**src/rtl/mode_alu_seq_pkg.sv**
```systemverilog
// Shared types for the sequential four-mode ALU: operation select codes and FSM states.
package mode_alu_pkg;

    typedef enum logic [1:0] {
        MODE_ADD_DBL  = 2'b00,
        MODE_SUB_DIV  = 2'b01,
        MODE_SHIFT_OR = 2'b10,
        MODE_XNOR_NEG = 2'b11
    } mode_e;

    typedef enum logic [1:0] {
        IDLE = 2'd0,
        DIV  = 2'd1,
        DONE = 2'd2
    } state_e;

endpackage

```
**src/rtl/mode_alu_seq_if.sv**
```systemverilog
// Operand/result bundle of mode_alu_seq; slave is the ALU side, master the producer/consumer side.
interface mode_alu_seq_if #(
    parameter int WIDTH = 32
) ();

    // Handshakes: a transfer happens on a rising edge where valid & ready are both high.
    // Producers hold valid and data stable until ready; a held result stays stable until taken.
    logic                  p_in_valid;
    logic                  p_in_ready;
    logic [1:0]            p_mode;
    logic [WIDTH-1:0]      p_in1;
    logic [WIDTH-1:0]      p_in2;
    logic [WIDTH-1:0]      p_div;
    logic                  p_out_valid;
    logic                  p_out_ready;
    logic [WIDTH-1:0]      p_out;
    logic [1:0]            p_out_mode;
    logic                  p_div_zero;
    logic                  p_busy;
    mode_alu_pkg::state_e  dbg_state;

    modport slave (
        input  p_in_valid, p_mode, p_in1, p_in2, p_div, p_out_ready,
        output p_in_ready, p_out_valid, p_out, p_out_mode, p_div_zero, p_busy, dbg_state
    );

    modport master (
        output p_in_valid, p_mode, p_in1, p_in2, p_div, p_out_ready,
        input  p_in_ready, p_out_valid, p_out, p_out_mode, p_div_zero, p_busy, dbg_state
    );

endinterface

```
**src/rtl/mode_alu_seq_divider.sv**
```systemverilog
// Iterative restoring divider: one quotient bit per cycle, WIDTH cycles after start.
module seq_divider #(
    parameter int WIDTH = 32
) (
    input  logic             clk,
    input  logic             rst_n,
    input  logic             start_i,
    input  logic [WIDTH-1:0] dividend_i,
    input  logic [WIDTH-1:0] divisor_i,
    output logic             done_o,
    output logic [WIDTH-1:0] quotient_o
);

    localparam int CW = $clog2(WIDTH + 1);

    logic [CW-1:0]    cnt_q, cnt_d;
    logic [WIDTH-1:0] rem_q, rem_d;
    logic [WIDTH-1:0] quo_q, quo_d;
    logic [WIDTH-1:0] dvs_q, dvs_d;
    logic [WIDTH:0]   shifted;
    logic [WIDTH:0]   trial;

    always_comb begin
        cnt_d   = cnt_q;
        rem_d   = rem_q;
        quo_d   = quo_q;
        dvs_d   = dvs_q;
        shifted = {rem_q, quo_q[WIDTH-1]};
        trial   = shifted - {1'b0, dvs_q};
        if (start_i) begin
            cnt_d = CW'(WIDTH);
            rem_d = '0;
            quo_d = dividend_i;
            dvs_d = divisor_i;
        end else if (cnt_q != '0) begin
            // A set top bit of the trial difference means the subtraction went negative: restore.
            if (!trial[WIDTH]) begin
                rem_d = trial[WIDTH-1:0];
                quo_d = {quo_q[WIDTH-2:0], 1'b1};
            end else begin
                rem_d = shifted[WIDTH-1:0];
                quo_d = {quo_q[WIDTH-2:0], 1'b0};
            end
            cnt_d = cnt_q - CW'(1);
        end
    end

    always_ff @(posedge clk or negedge rst_n) begin
        if (!rst_n) begin
            cnt_q <= '0;
            rem_q <= '0;
            quo_q <= '0;
            dvs_q <= '0;
        end else begin
            cnt_q <= cnt_d;
            rem_q <= rem_d;
            quo_q <= quo_d;
            dvs_q <= dvs_d;
        end
    end

    // Done flags the final step so the owner can capture the finished quotient at the same edge.
    assign done_o     = (cnt_q == CW'(1));
    assign quotient_o = quo_d;

endmodule

```
**src/rtl/mode_alu_seq.sv**
```systemverilog
// Handshaked four-mode ALU: single-cycle add/shift/negate modes plus a multi-cycle subtract-divide.
module mode_alu_seq
    import mode_alu_pkg::*;
#(
    parameter int WIDTH = 32,
    parameter int SHL   = 4,
    parameter int SHR   = 2
) (
    input  logic          clk,
    input  logic          rst_n,
    mode_alu_seq_if.slave bus
);

    state_e           state_q, state_d;
    logic [WIDTH-1:0] out_q, out_d;
    logic [1:0]       out_mode_q, out_mode_d;
    logic             div_zero_q, div_zero_d;
    logic             accept;
    logic             div_start;
    logic             div_done;
    logic [WIDTH-1:0] quotient;
    logic [WIDTH-1:0] diff;
    logic [WIDTH-1:0] sum;
    mode_e            mode_in;

    assign mode_in = mode_e'(bus.p_mode);
    assign accept  = bus.p_in_valid && (state_q == IDLE);
    assign diff    = bus.p_in1 - bus.p_in2;
    assign sum     = bus.p_in1 + bus.p_in2;

    seq_divider #(.WIDTH(WIDTH)) u_div (
        .clk        (clk),
        .rst_n      (rst_n),
        .start_i    (div_start),
        .dividend_i (diff),
        .divisor_i  (bus.p_div),
        .done_o     (div_done),
        .quotient_o (quotient)
    );

    always_comb begin
        state_d    = state_q;
        out_d      = out_q;
        out_mode_d = out_mode_q;
        div_zero_d = div_zero_q;
        div_start  = 1'b0;
        unique case (state_q)
            IDLE: begin
                if (accept) begin
                    state_d    = DONE;
                    out_mode_d = bus.p_mode;
                    div_zero_d = 1'b0;
                    unique case (mode_in)
                        MODE_ADD_DBL:  out_d = sum << 1;
                        MODE_SHIFT_OR: out_d = (bus.p_in1 << SHL) | (bus.p_in2 >> SHR);
                        MODE_XNOR_NEG: out_d = ~(bus.p_in1 ^ bus.p_in2) + WIDTH'(1);
                        MODE_SUB_DIV: begin
                            if (bus.p_div == '0) begin
                                out_d      = '1;
                                div_zero_d = 1'b1;
                            end else begin
                                // Result fields keep the previous result until the quotient lands.
                                state_d    = DIV;
                                out_d      = out_q;
                                out_mode_d = out_mode_q;
                                div_zero_d = div_zero_q;
                                div_start  = 1'b1;
                            end
                        end
                    endcase
                end
            end
            DIV: begin
                if (div_done) begin
                    state_d    = DONE;
                    out_d      = quotient;
                    out_mode_d = MODE_SUB_DIV;
                    div_zero_d = 1'b0;
                end
            end
            DONE: begin
                if (bus.p_out_ready) state_d = IDLE;
            end
            default: state_d = IDLE;
        endcase
    end

    always_ff @(posedge clk or negedge rst_n) begin
        if (!rst_n) begin
            state_q    <= IDLE;
            out_q      <= '0;
            out_mode_q <= 2'b00;
            div_zero_q <= 1'b0;
        end else begin
            state_q    <= state_d;
            out_q      <= out_d;
            out_mode_q <= out_mode_d;
            div_zero_q <= div_zero_d;
        end
    end

    assign bus.p_in_ready  = (state_q == IDLE);
    assign bus.p_out_valid = (state_q == DONE);
    assign bus.p_busy      = (state_q != IDLE);
    assign bus.p_out       = out_q;
    assign bus.p_out_mode  = out_mode_q;
    assign bus.p_div_zero  = div_zero_q;
    assign bus.dbg_state   = state_q;

endmodule
```
**src/flat_wrapper.sv**
```systemverilog
// flat-port wrapper written by rule: the top's interface ports become plain ports
module mode_alu_seq_flat import mode_alu_pkg::*;
#(
    parameter int WIDTH = 32,
    parameter int SHL   = 4,
    parameter int SHR   = 2
)
  (clk, rst_n, bus_p_in_valid, bus_p_mode, bus_p_in1, bus_p_in2, bus_p_div, bus_p_out_ready, bus_p_in_ready, bus_p_out_valid, bus_p_out, bus_p_out_mode, bus_p_div_zero, bus_p_busy, bus_dbg_state);
  mode_alu_seq_if #(.WIDTH(WIDTH)) bus_i ();
  input  logic clk;
  input  logic rst_n;
  input wire logic [$bits(bus_i.p_in_valid)-1:0] bus_p_in_valid;
  input wire logic [$bits(bus_i.p_mode)-1:0] bus_p_mode;
  input wire logic [$bits(bus_i.p_in1)-1:0] bus_p_in1;
  input wire logic [$bits(bus_i.p_in2)-1:0] bus_p_in2;
  input wire logic [$bits(bus_i.p_div)-1:0] bus_p_div;
  input wire logic [$bits(bus_i.p_out_ready)-1:0] bus_p_out_ready;
  output wire logic [$bits(bus_i.p_in_ready)-1:0] bus_p_in_ready;
  output wire logic [$bits(bus_i.p_out_valid)-1:0] bus_p_out_valid;
  output wire logic [$bits(bus_i.p_out)-1:0] bus_p_out;
  output wire logic [$bits(bus_i.p_out_mode)-1:0] bus_p_out_mode;
  output wire logic [$bits(bus_i.p_div_zero)-1:0] bus_p_div_zero;
  output wire logic [$bits(bus_i.p_busy)-1:0] bus_p_busy;
  output wire logic [$bits(bus_i.dbg_state)-1:0] bus_dbg_state;
  assign bus_i.p_in_valid = bus_p_in_valid;
  assign bus_i.p_mode = bus_p_mode;
  assign bus_i.p_in1 = bus_p_in1;
  assign bus_i.p_in2 = bus_p_in2;
  assign bus_i.p_div = bus_p_div;
  assign bus_i.p_out_ready = bus_p_out_ready;
  assign bus_p_in_ready = bus_i.p_in_ready;
  assign bus_p_out_valid = bus_i.p_out_valid;
  assign bus_p_out = bus_i.p_out;
  assign bus_p_out_mode = bus_i.p_out_mode;
  assign bus_p_div_zero = bus_i.p_div_zero;
  assign bus_p_busy = bus_i.p_busy;
  assign bus_dbg_state = bus_i.dbg_state;
  mode_alu_seq #(.WIDTH(WIDTH), .SHL(SHL), .SHR(SHR)) u_core (.clk(clk), .rst_n(rst_n), .bus(bus_i));
endmodule
```
**config.mk**
```make
export PLATFORM = ihp-sg13g2
export DESIGN_NAME = mode_alu_seq_flat
export DESIGN_NICKNAME = d
export VERILOG_FILES = /design/src/rtl/mode_alu_seq_pkg.sv /design/src/rtl/mode_alu_seq_if.sv /design/src/rtl/mode_alu_seq_divider.sv /design/src/rtl/mode_alu_seq.sv /design/src/flat_wrapper.sv
export SDC_FILE = /design/constraint.sdc
export NUM_CORES = 1
export LEC_CHECK = 0
export BUFFER_PORTS_ARGS = -buffer_cell sg13g2_buf_4
export CAP_MARGIN = 20
export CORE_MARGIN = 18
export CORE_UTILIZATION = 62
export CTS_CLUSTER_SIZE = 4
export DETAILED_ROUTE_END_ITERATION = 8
export PLACE_DENSITY = 0.88
export RECOVER_POWER = 50
export SLEW_MARGIN = 10
export SYNTH_ARGS = -nofsm -noshare
export SYNTH_HDL_FRONTEND = slang
export SYNTH_SLANG_ARGS = --single-unit
```
**constraint.sdc**
```tcl
create_clock -name clk -period 3.4 [get_ports clk]
set_input_delay 0.17 -clock clk [delete_from_list [all_inputs] [get_ports clk]]
set_output_delay 0.17 -clock clk [all_outputs]
set_load 0.01 [all_outputs]
```
==> results of run 1 <==
## worst max-delay path: cells and delay by family, from the launching register on
kind                      cells  cell delay [ps]
xor gates and xnor gates      1              110
AOI/OAI and AO/OA             6             1130
and+or+nand+nor               8             1170
buffers and inverters         3              390
DFF                           1              210
## layer usage
| metal | global-route usage (%) | part of all wire [%] | up-vias |
|---|---|---|---|
| Metal3 | 20.2 | 42 | 745 |
| Metal4 | 0.815 | 8.1 | 6 |
| Metal2 | 35.2 | 50 | 6376 |
| Metal1 | - | - | 6449 |
| Metal5 | 0 | 0.062 | - |
## worst paths after layout
path / start / end / slack (ps) / depth (start not counted)
setup / recovery: u_core.u_div.quo_q[31] / u_core.u_div.rem_q[4] / 270 / 18
hold reg to reg: u_core.bus.p_out[7] / u_core.bus.p_out[7] / 280 / 2
setup reg to reg: u_core.u_div.quo_q[31] / u_core.u_div.rem_q[4] / 270 / 18
max in group asynchronous: rst_n / u_core.u_div.dvs_q[22] / 1990 / 6
hold / removal: bus_p_div[29] / u_core.u_div.dvs_q[29] / 30 / 2
min in group asynchronous: rst_n / u_core.bus.dbg_state[0] / 470 / 2
## layout make-up
class                   count  area [µm²]
clock inverters            11        59.9
flip-flops and latches    139        6810
multi-input cells        1344       13900
clock buffers              49        1500
fillers                  1674       10200
repair buffers            304        3350
inverters                  79         434
## power by group through the flow
stage / clock network, µW / logic [µW] / registers [µW]
2_1_floorplan: 0 / 3910 / 3670
3_3_place_gp: 0 / 4430 / 3930
3_5_place_dp: 0 / 4620 / 3970
4_1_cts: 2020 / 4740 / 3970
5_1_grt: 2100 / 5230 / 4040
6_report: 2020 / 4800 / 3970
## through the flow
| stage | area [µm²] | power [µW] | instances | util [%] | TNS, ps |
|---|---|---|---|---|---|
| after floorplan | 22900 | 7580 | 1785 | - | 0 |
| after global placement | 24100 | 8360 | 1829 | 66.4 | 0 |
| after detailed placement | 24100 | 8590 | 1829 | 66.4 | 0 |
| after CTS | 26100 | 10700 | 1917 | 72.0 | 0 |
| after global routing | 26000 | 11400 | 1926 | 71.8 | -48.6 |
| final | 26000 | 10800 | 1926 | 71.8 | 0 |
## logic make-up (layout without fill, tap and decap cells)
logic type      after synthesis  after routing  synth area share, %
simple gates                698            698                 27.6
xor+xnor                    137            137                 8.67
flops                       139            139                 29.7
buf+inv                     302            443                 9.75
compound gates              455            455                 20.1
mux                          54             54                 4.27
## cell usage after synthesis, drive strengths merged
cell type  instances  share of area [%]
buf              223                7.9
nor2b             46                1.8
nor2             145                4.6
o21ai            223                8.8
nor4              26                1.5
and3              10               0.55
and4              24                1.5
inv               79                1.9
a22oi             19               0.90
nand2            176                5.6
a21oi            124                4.9
a221oi            60                3.8
or3               14               0.78
mux2              54                4.3
dfrbpq           139                 30
nand2b            72                2.9
xor2              45                2.8
or4               11               0.70
or2               21               0.83
nand3             25               0.99
nand3b             8               0.44
nand4             21                1.0
nor3              65                3.1
xnor2             92                5.8
and2              34                1.3
a21o              29                1.6
## flip-flops by register name, summed over array words and instances (netlist names)
register / count
u_core.u_div.cnt_q: 6
u_core.u_div.rem_q: 32
u_core.bus.dbg_state: 2
u_core.u_div.dvs_q: 32
u_core.bus.p_out: 32
u_core.bus.p_div_zero: 1
u_core.bus.p_out_mode: 2
u_core.u_div.quo_q: 32
## repair_timing
| item | CTS | global route |
|---|---|---|
| hold buffers | 28 | 1 |
| setup buffers | 0 | 8 |
| endpoints found under the setup margin | 0 | 26 |
| endpoints found under the hold margin | 29 | 1 |
==> results.yml, run 1 <==
sta:
  clock_skew_ps: 9.06
  fin_ws_ps: 269
  setup_viol: 0
  max_freq_ghz: 0.319
  drv_fanout: 1
  slew_headroom_pct: 76.8
  period_needed_ps: 3130
  tightestPinTransition_ps: 583
  hold_viol: 0
  hold_slack_ps: 29.3
  final_max_slew_viol_count: 0
  fin_crit_sh_pct: 92.1
final_layout:
  area_growth_pct: 13.6
  final_common_cell: "o21ai_1"
  n_antenna_cell: 0
  finalNetCount: 2019
  final_cell_mix: "o21ai_1, nand2_1, buf_1"
  drive_gt1_share_pct: 9.40
grt:
  grt_overflow: 0
  grt_max_degree: 17
  grt_pass1_wl_um: 85000
  antenna_found_initial: 0
  track_usage_pct: 13.6
  grt_pass1_vias: 12800
synthesis:
  yosysWarnings: 1
  syn-cell-area_um2: 22900
  syn_area_per_cell_um2: 12.8
  yosysUniqueCellTypes: 36
  yosysSeqAreaShare_pct: 29.7
  synth_cells: 1785
  synth_fp_nets: 1887
  synth_seq_cells: 139
clock_tree:
  cts_resized: 0
  clk_path_buf_depth: 3
  clk_pin_slew_ps: 30
  clockRootBuffer: "buf_8"
  clock_latency_ps: 370
  tritoncts: "done"
  cts_sinks: 139
  cts_made_buffers: 49
  htree_levels: 5
floorplanning:
  start_util_pct: 63.2
  rows: 50
  coreArea_um2: 36300
  dieHeight_um: 228
  num_io_pins: 142
  die-area_um2: 52100
  taps: 0
  fp.dieW_um: 228
setup_path:
  cp_cell_sequence: "nand2b_2 > nand2_2 > a221oi_1 > a221oi_1 > nor4_2 > o21ai_1 > a21oi_2 > a221oi_1 > nor4_2 > a221oi_1 > nor4_2 > nor3_2 > buf_2 > xnor2_1 > buf_2 > buf_1 > and4_1 > nor3_2"
  path_class: "register to register"
  arrival_ps: 3380
  cpMostUsedCell: "a221oi_1"
  critPathMaxFanout: 7
  required_ps: 3650
  cp-start-kind: "register"
  end_kind: "register"
  cp_slowest_cell: "nor4_2"
  cpPeakStageDelay_ps: 250
status:
  violations: "max-fanout violations"
  status: "complete, but fails checks"
route:
  wl_per_cell_um: 28.4
  metal3WireLength_um: 22900
  drt-total-wl_um: 54600
  via_count: 13600
  vias_per_cell: 7.05
  firstDrtPassIters: 5
  first_iter_violations: 1208
  metal2_length_um: 27200
  wl_metal4_um: 4450
  drc: 0
  ant_nets: 0
pwr:
  ir_drop_mv: 16.8
  seqPwrFrac_pct: 36.8
  pwr-share-comb_pct: 44.5
  p_leak_uw: 0.832
  powerDensity_nw_per_um2: 414
  swShare_pct: 35.4
  clkPwrFrac_pct: 18.7
  p_switching_uw: 3820
  internal-power_uw: 6970
placement:
  io_buffer_count: 141
  gp_congestion: 0.535
  dp_worst_setup_slack_ps: 147
  hpwl_um: 42200
run:
  max-cap-violations: 0
hold_path:
  hp-class: "primary input to register"
Note: power is estimated with default switching activity, not from simulation.
==> run 2: changes to the inputs <==
--- a/config.mk
+++ b/config.mk
@@ -5,7 +5,7 @@
 export SDC_FILE = /design/constraint.sdc
 export NUM_CORES = 1
 export LEC_CHECK = 0
-export BUFFER_PORTS_ARGS = -buffer_cell sg13g2_buf_4
+export BUFFER_PORTS_ARGS = -buffer_cell sg13g2_buf_2
 export CAP_MARGIN = 20
 export CORE_MARGIN = 18
 export CORE_UTILIZATION = 62
==> results.yml, run 2 (same netlist as run 1, synthesis figures left out) <==
status:
  status: "complete, but fails checks"
  violations: "max-fanout violations"
sta:
  setup_viol: 0
  max_freq_ghz: 0.321
  clock_skew_ps: 14.7
  hold_viol: 0
  fin_crit_sh_pct: 91.7
  fin_ws_ps: 281
  setup_tns_ps: 0
  slew_headroom_pct: 78.7
  drv_fanout: 1
  rsz0062_at_grt: "false"
  period_needed_ps: 3120
  final_max_slew_viol_count: 0
  tightestPinTransition_ps: 535
setup_path:
  cp_cell_sequence: "nand2b_2 > nand2_2 > a221oi_1 > a221oi_1 > buf_2 > nor4_2 > o21ai_1 > a21oi_2 > a221oi_1 > nor4_2 > a221oi_1 > nor4_2 > nor3_2 > xnor2_1 > buf_2 > buf_1 > buf_1 > o21ai_1 > and4_1"
  required_ps: 3650
  end_kind: "register"
  r2r_start: "u_core.u_div.quo_q[31]"
  r2r_setup_slack_ps: 280
  cpPeakStageDelay_ps: 250
  cp_top_family: "compound AO/OA/AOI/OAI gates"
  cp-start-kind: "register"
  reg2reg_depth: 19
  arrival_ps: 3370
  cp_slowest_cell: "a221oi_1"
  cp.buffers_inverters: 4
  path_class: "register to register"
  cpMostUsedCell: "a221oi_1"
  critPathMaxFanout: 8
  r2r-end: "u_core.u_div.rem_q[8]"
route:
  first_iter_violations: 1149
  via_count: 13200
  ant_nets: 0
  wl_per_cell_um: 27.3
  metal3WireLength_um: 22100
  drc: 0
  wl_metal4_um: 4050
  drt-total-wl_um: 52500
  firstDrtPassIters: 5
  vias_per_cell: 6.85
  metal2_length_um: 26400
hold_path:
  whs_path_depth: 3
  hold_end: "u_core.u_div.dvs_q[2]"
  hp-class: "primary input to register"
  min-delay-start: "bus_p_div[2]"
floorplanning:
  die-area_um2: 52100
  taps: 0
  rows: 50
  coreArea_um2: 36300
  start_util_pct: 63.2
  fp.dieW_um: 228
  dieHeight_um: 228
  num_io_pins: 142
clock_tree:
  tritoncts: "done"
  clk_pin_slew_ps: 30
  htree_levels: 5
  cts_resized: 0
  clockRootBuffer: "buf_8"
  clk_path_buf_depth: 3
  clock_latency_ps: 380
  cts_sinks: 139
  cts_made_buffers: 49
final_layout:
  final_common_cell: "o21ai_1"
  drive_gt1_share_pct: 9.51
  finalNetCount: 2017
  fillerInstances: 1746
  final_cell_mix: "o21ai_1, nand2_1, buf_1"
  fin_cells: 1924
  n_antenna_cell: 0
  area_growth_pct: 10.4
grt:
  track_usage_pct: 13.1
  grt_pass1_wl_um: 81700
  antenna_found_initial: 0
  grt_pass1_vias: 12500
  grt_overflow: 0
  grt_max_degree: 17
pwr:
  p_leak_uw: 0.859
  powerDensity_nw_per_um2: 420
  ir_drop_mv: 8.73
placement:
  hpwl_um: 41000
  dp.cells: 1827
  dp_worst_setup_slack_ps: 80.4
  gp_congestion: 0.545
  io_buffer_count: 141
run:
  max-cap-violations: 0
## run 2: cell count changes in the layout (fill, tap and decap cells not counted), sizes merged
| cell | delta |
|---|---|
| buf | +18 |
| dlygate4sd2 | -18 |
| dlygate4sd3 | -2 |
## run 2: power by group
group / internal [µW] / switching, µW / total, µW
logic: 2050 / 2630 / 4670
registers: 3450 / 498 / 3950
clock network: 1400 / 622 / 2030
## run 2: through the flow
stage | hold slack [ps] | utilization (%) | instance area [µm²] | total power, µW
2_1_floorplan | 266 | - | 22900 | 7580
3_3_place_gp | 271 | 64.2 | 23300 | 8220
3_5_place_dp | 279 | 64.2 | 23300 | 8430
4_1_cts | 4.90 | 69.7 | 25300 | 10500
5_1_grt | 27.8 | 69.8 | 25300 | 11200
6_report | 39.1 | 69.8 | 25300 | 10700
## run 2: cell type report
| class | count | area, µm² | area share [%] |
|---|---|---|---|
| inverter | 79 | 434 | 1.71 |
| timing repair buffer | 302 | 2630 | 10.4 |
| multi-input combinational | 1344 | 13900 | 54.8 |
| clock inverter | 11 | 59.9 | 0.236 |
| clock buffer | 49 | 1500 | 5.94 |
| sequential | 139 | 6810 | 26.9 |
## run 2: worst register-to-register path, stage by stage, from the launching register on
cell and delay (ps):
dfrbpq_1 210, nand2b_2 120, nand2_2 60, a221oi_1 250, a221oi_1 150, buf_2 120
nor4_2 170, o21ai_1 150, a21oi_2 160, a221oi_1 130, nor4_2 230, a221oi_1 200
nor4_2 180, nor3_2 120, xnor2_1 110, buf_2 110, buf_1 150, buf_1 120
o21ai_1 100, and4_1 170
## run 2: metal layers
metal	global-route usage (%)	share of wire (%)
Metal5	0	0.034
Metal4	0.966	7.7
Metal3	19.4	42
Metal2	33.7	50
## run 2: what timing repair did
item | CTS | global route
hold buffers | 26 | 1
endpoints found under the hold margin | 26 | 1
setup buffers | 0 | 10
setup endpoints to repair | 0 | 20
## run 2: worst max path at each step
stage,startpoint,endpoint,slack [ps],cells past startpoint
floorplan,u_core.u_div.quo_q[31],u_core.u_div.rem_q[16],690,20
global placement,u_core.u_div.dvs_q[0],u_core.u_div.rem_q[12],360,16
detailed placement,u_core.u_div.dvs_q[0],u_core.u_div.rem_q[25],80,16
CTS,u_core.u_div.dvs_q[0],u_core.u_div.rem_q[25],90,16
global route,u_core.u_div.dvs_q[6],u_core.u_div.rem_q[1],30,17
finish,u_core.u_div.quo_q[31],u_core.u_div.rem_q[8],280,19
==> run 3: changes to the inputs <==
--- a/config.mk
+++ b/config.mk
@@ -5,10 +5,11 @@
 export SDC_FILE = /design/constraint.sdc
 export NUM_CORES = 1
 export LEC_CHECK = 0
+export ABC_AREA = 1
 export BUFFER_PORTS_ARGS = -buffer_cell sg13g2_buf_2
 export CAP_MARGIN = 20
 export CORE_MARGIN = 18
-export CORE_UTILIZATION = 62
+export CORE_UTILIZATION = 61
 export CTS_CLUSTER_SIZE = 4
 export DETAILED_ROUTE_END_ITERATION = 8
 export PLACE_DENSITY = 0.88
==> results.yml, run 3 <==
status:
  status: "complete, but fails checks"
  violations: "max-fanout violations"
floorplanning:
  taps: 0
  coreArea_um2: 32300
  start_util_pct: 62.7
  rows: 47
  dieHeight_um: 218
  die-area_um2: 47600
  num_io_pins: 142
  fp.dieW_um: 218
setup_path:
  crit_start: "u_core.u_div.rem_q[1]"
  cp_top_family: "simple AND/OR/NAND/NOR gates"
  required_ps: 3650
  r2r_start: "u_core.u_div.rem_q[1]"
  cpPeakStageDelay_ps: 190
  end_kind: "register"
  cp_slowest_cell: "dfrbpq_1"
  r2r_setup_slack_ps: 260
  path_class: "register to register"
  cp.buffers_inverters: 4
  arrival_ps: 3390
  cp-start-kind: "register"
  cpMostUsedCell: "nand2_2"
  critPathMaxFanout: 7
route:
  vias_per_cell: 6.30
  firstDrtPassIters: 5
  drc: 0
  via_count: 12200
  first_iter_violations: 1023
  wl_per_cell_um: 24.8
  ant_nets: 0
  drt-total-wl_um: 47800
grt:
  track_usage_pct: 13.1
  grt_pass1_vias: 11700
  antenna_found_initial: 0
  grt_max_degree: 17
  grt_overflow: 0
  grt_pass1_wl_um: 74900
synthesis:
  yosysUniqueCellTypes: 33
  syn_area_per_cell_um2: 12.2
  synth-main-ff-cell: "dfrbpq_1"
  synth_seq_cells: 139
  syn-cell-area_um2: 20300
  ys_top_cells_by_count: "nand2_1, inv_1, o21ai_1"
  synth.most_common_cell: "nand2_1"
  yosysTopAreaCellShare_pct: 33.6
  synth_cells: 1665
  synthTopCellsByArea: "dfrbpq_1, nand2_1, o21ai_1"
  synth_fp_nets: 1767
  yosysWarnings: 1
  yosysSeqAreaShare_pct: 33.6
  post-synth-top-area-cell: "dfrbpq_1"
clock_tree:
  clockRootBuffer: "buf_8"
  clock_latency_ps: 370
  tritoncts: "done"
  clk_pin_slew_ps: 30
  htree_levels: 5
  cts_made_buffers: 49
  clk_path_buf_depth: 3
  cts_sinks: 139
pwr:
  pwr-share-comb_pct: 40.2
  seqPwrFrac_pct: 39.0
  p_leak_uw: 0.719
  clkPwrFrac_pct: 20.8
  ir_drop_mv: 9.72
  power_uw: 9710
  swShare_pct: 35.0
  powerDensity_nw_per_um2: 416
  internal-power_uw: 6310
  p_switching_uw: 3390
final_layout:
  final_cell_mix: "nand2_1, inv_1, o21ai_1"
  n_antenna_cell: 0
  drive_gt1_share_pct: 14.4
  finalNetCount: 2022
  area_growth_pct: 15.3
  utilization_pct: 72.2
  final_common_cell: "nand2_1"
sta:
  max_freq_ghz: 0.318
  tightestPinTransition_ps: 380
  slew_headroom_pct: 84.8
  setup_viol: 0
  final_max_slew_viol_count: 0
  period_needed_ps: 3140
  drv_fanout: 1
  clock_skew_ps: 11.0
  fin_crit_sh_pct: 92.4
  hold_viol: 0
placement:
  hpwl_um: 37600
  io_buffer_count: 141
  gp_congestion: 0.535
run:
  max-cap-violations: 0
hold_path:
  hp-class: "primary input to register"
  min-delay-start: "bus_p_div[0]"
[run 3: cell types whose count changed in the layout (fill, tap and decap cells not counted), moves of 38 or more]
| cell | delta |
|---|---|
| nand3_1 | +49 |
| a221oi_1 | -39 |
| nand2_1 | +143 |
| mux2_1 | -38 |
| buf_1 | -40 |
| xnor2_1 | -45 |
| nand2_2 | +71 |
| inv_1 | +125 |
[run 3: final timing paths]
check | to | depth (start not counted)
hold reg to reg | u_core.bus.p_out[13] | 2
max in group asynchronous | u_core.u_div.dvs_q[27] | 5
setup / recovery | u_core.u_div.rem_q[21] | 38
min in group asynchronous | u_core.u_div.quo_q[4] | 1
hold / removal | u_core.u_div.dvs_q[0] | 2
setup reg to reg | u_core.u_div.rem_q[21] | 38
[run 3: power by group through the flow]
stage                     clock network (µW)  logic (µW)  registers (µW)
after CTS                               2020        3840            3790
final                                   2020        3900            3790
after detailed placement                   0        3740            3790
after floorplan                            0        2970            3700
after global placement                     0        3580            3770
after global routing                    2100        4300            3850
[run 3: cell families after synthesis]
logic type,share of synthesized area (%)
AOI/OAI and AO/OA,18.8
and+or+nand+nor,31.2
xor gates and xnor gates,4.44
DFF,33.6
muxes,1.43
buffers and inverters,10.6
[run 3: timing repair]
action                                 CTS  global route
endpoints found under the hold margin   27             0
setup buffers                            0             4
hold buffers                            27             0
gates resized for setup                  0             5
setup endpoints to repair                0            20
[run 3: layout make-up]
cell class	count	area (µm²)
clock buffers	49	1500
clock inverters	11	59.9
fillers	1535	8970
inverters	227	1300
multi-input cells	1240	11300
flip-flops and latches	139	6810
repair buffers	263	2370
[run 3: worst reg2reg max path: cells and delay by family (launching register included)]
family | cells | stage delay [ps]
flip-flops | 1 | 190
AO/OA/AOI/OAI | 1 | 130
buffers and inverters | 4 | 390
AND/OR/NAND/NOR | 33 | 2330
[run 3: per-stage QoR]
stage                     std cells  area [µm²]  hold WS, ps  TNS, ps  setup WS, ps
after detailed placement       1838       21400          282        0           235
after CTS                      1925       23400         25.0        0           189
after global routing           1929       23300         26.0    -18.9         -10.7
after global placement         1838       21400          279        0           455
final                          1929       23300         47.7        0           260
after floorplan                1665       20300          267        0           903
[run 3: layer usage]
layer | global-route usage [%] | wire length, µm | vias to the layer above
Metal1 | - | - | 6038
Metal2 | 33.1 | 23800 | 5531
Metal3 | 20.1 | 20700 | 577
Metal4 | 0.711 | 3210 | 8
Metal5 | 0 | 46 | -
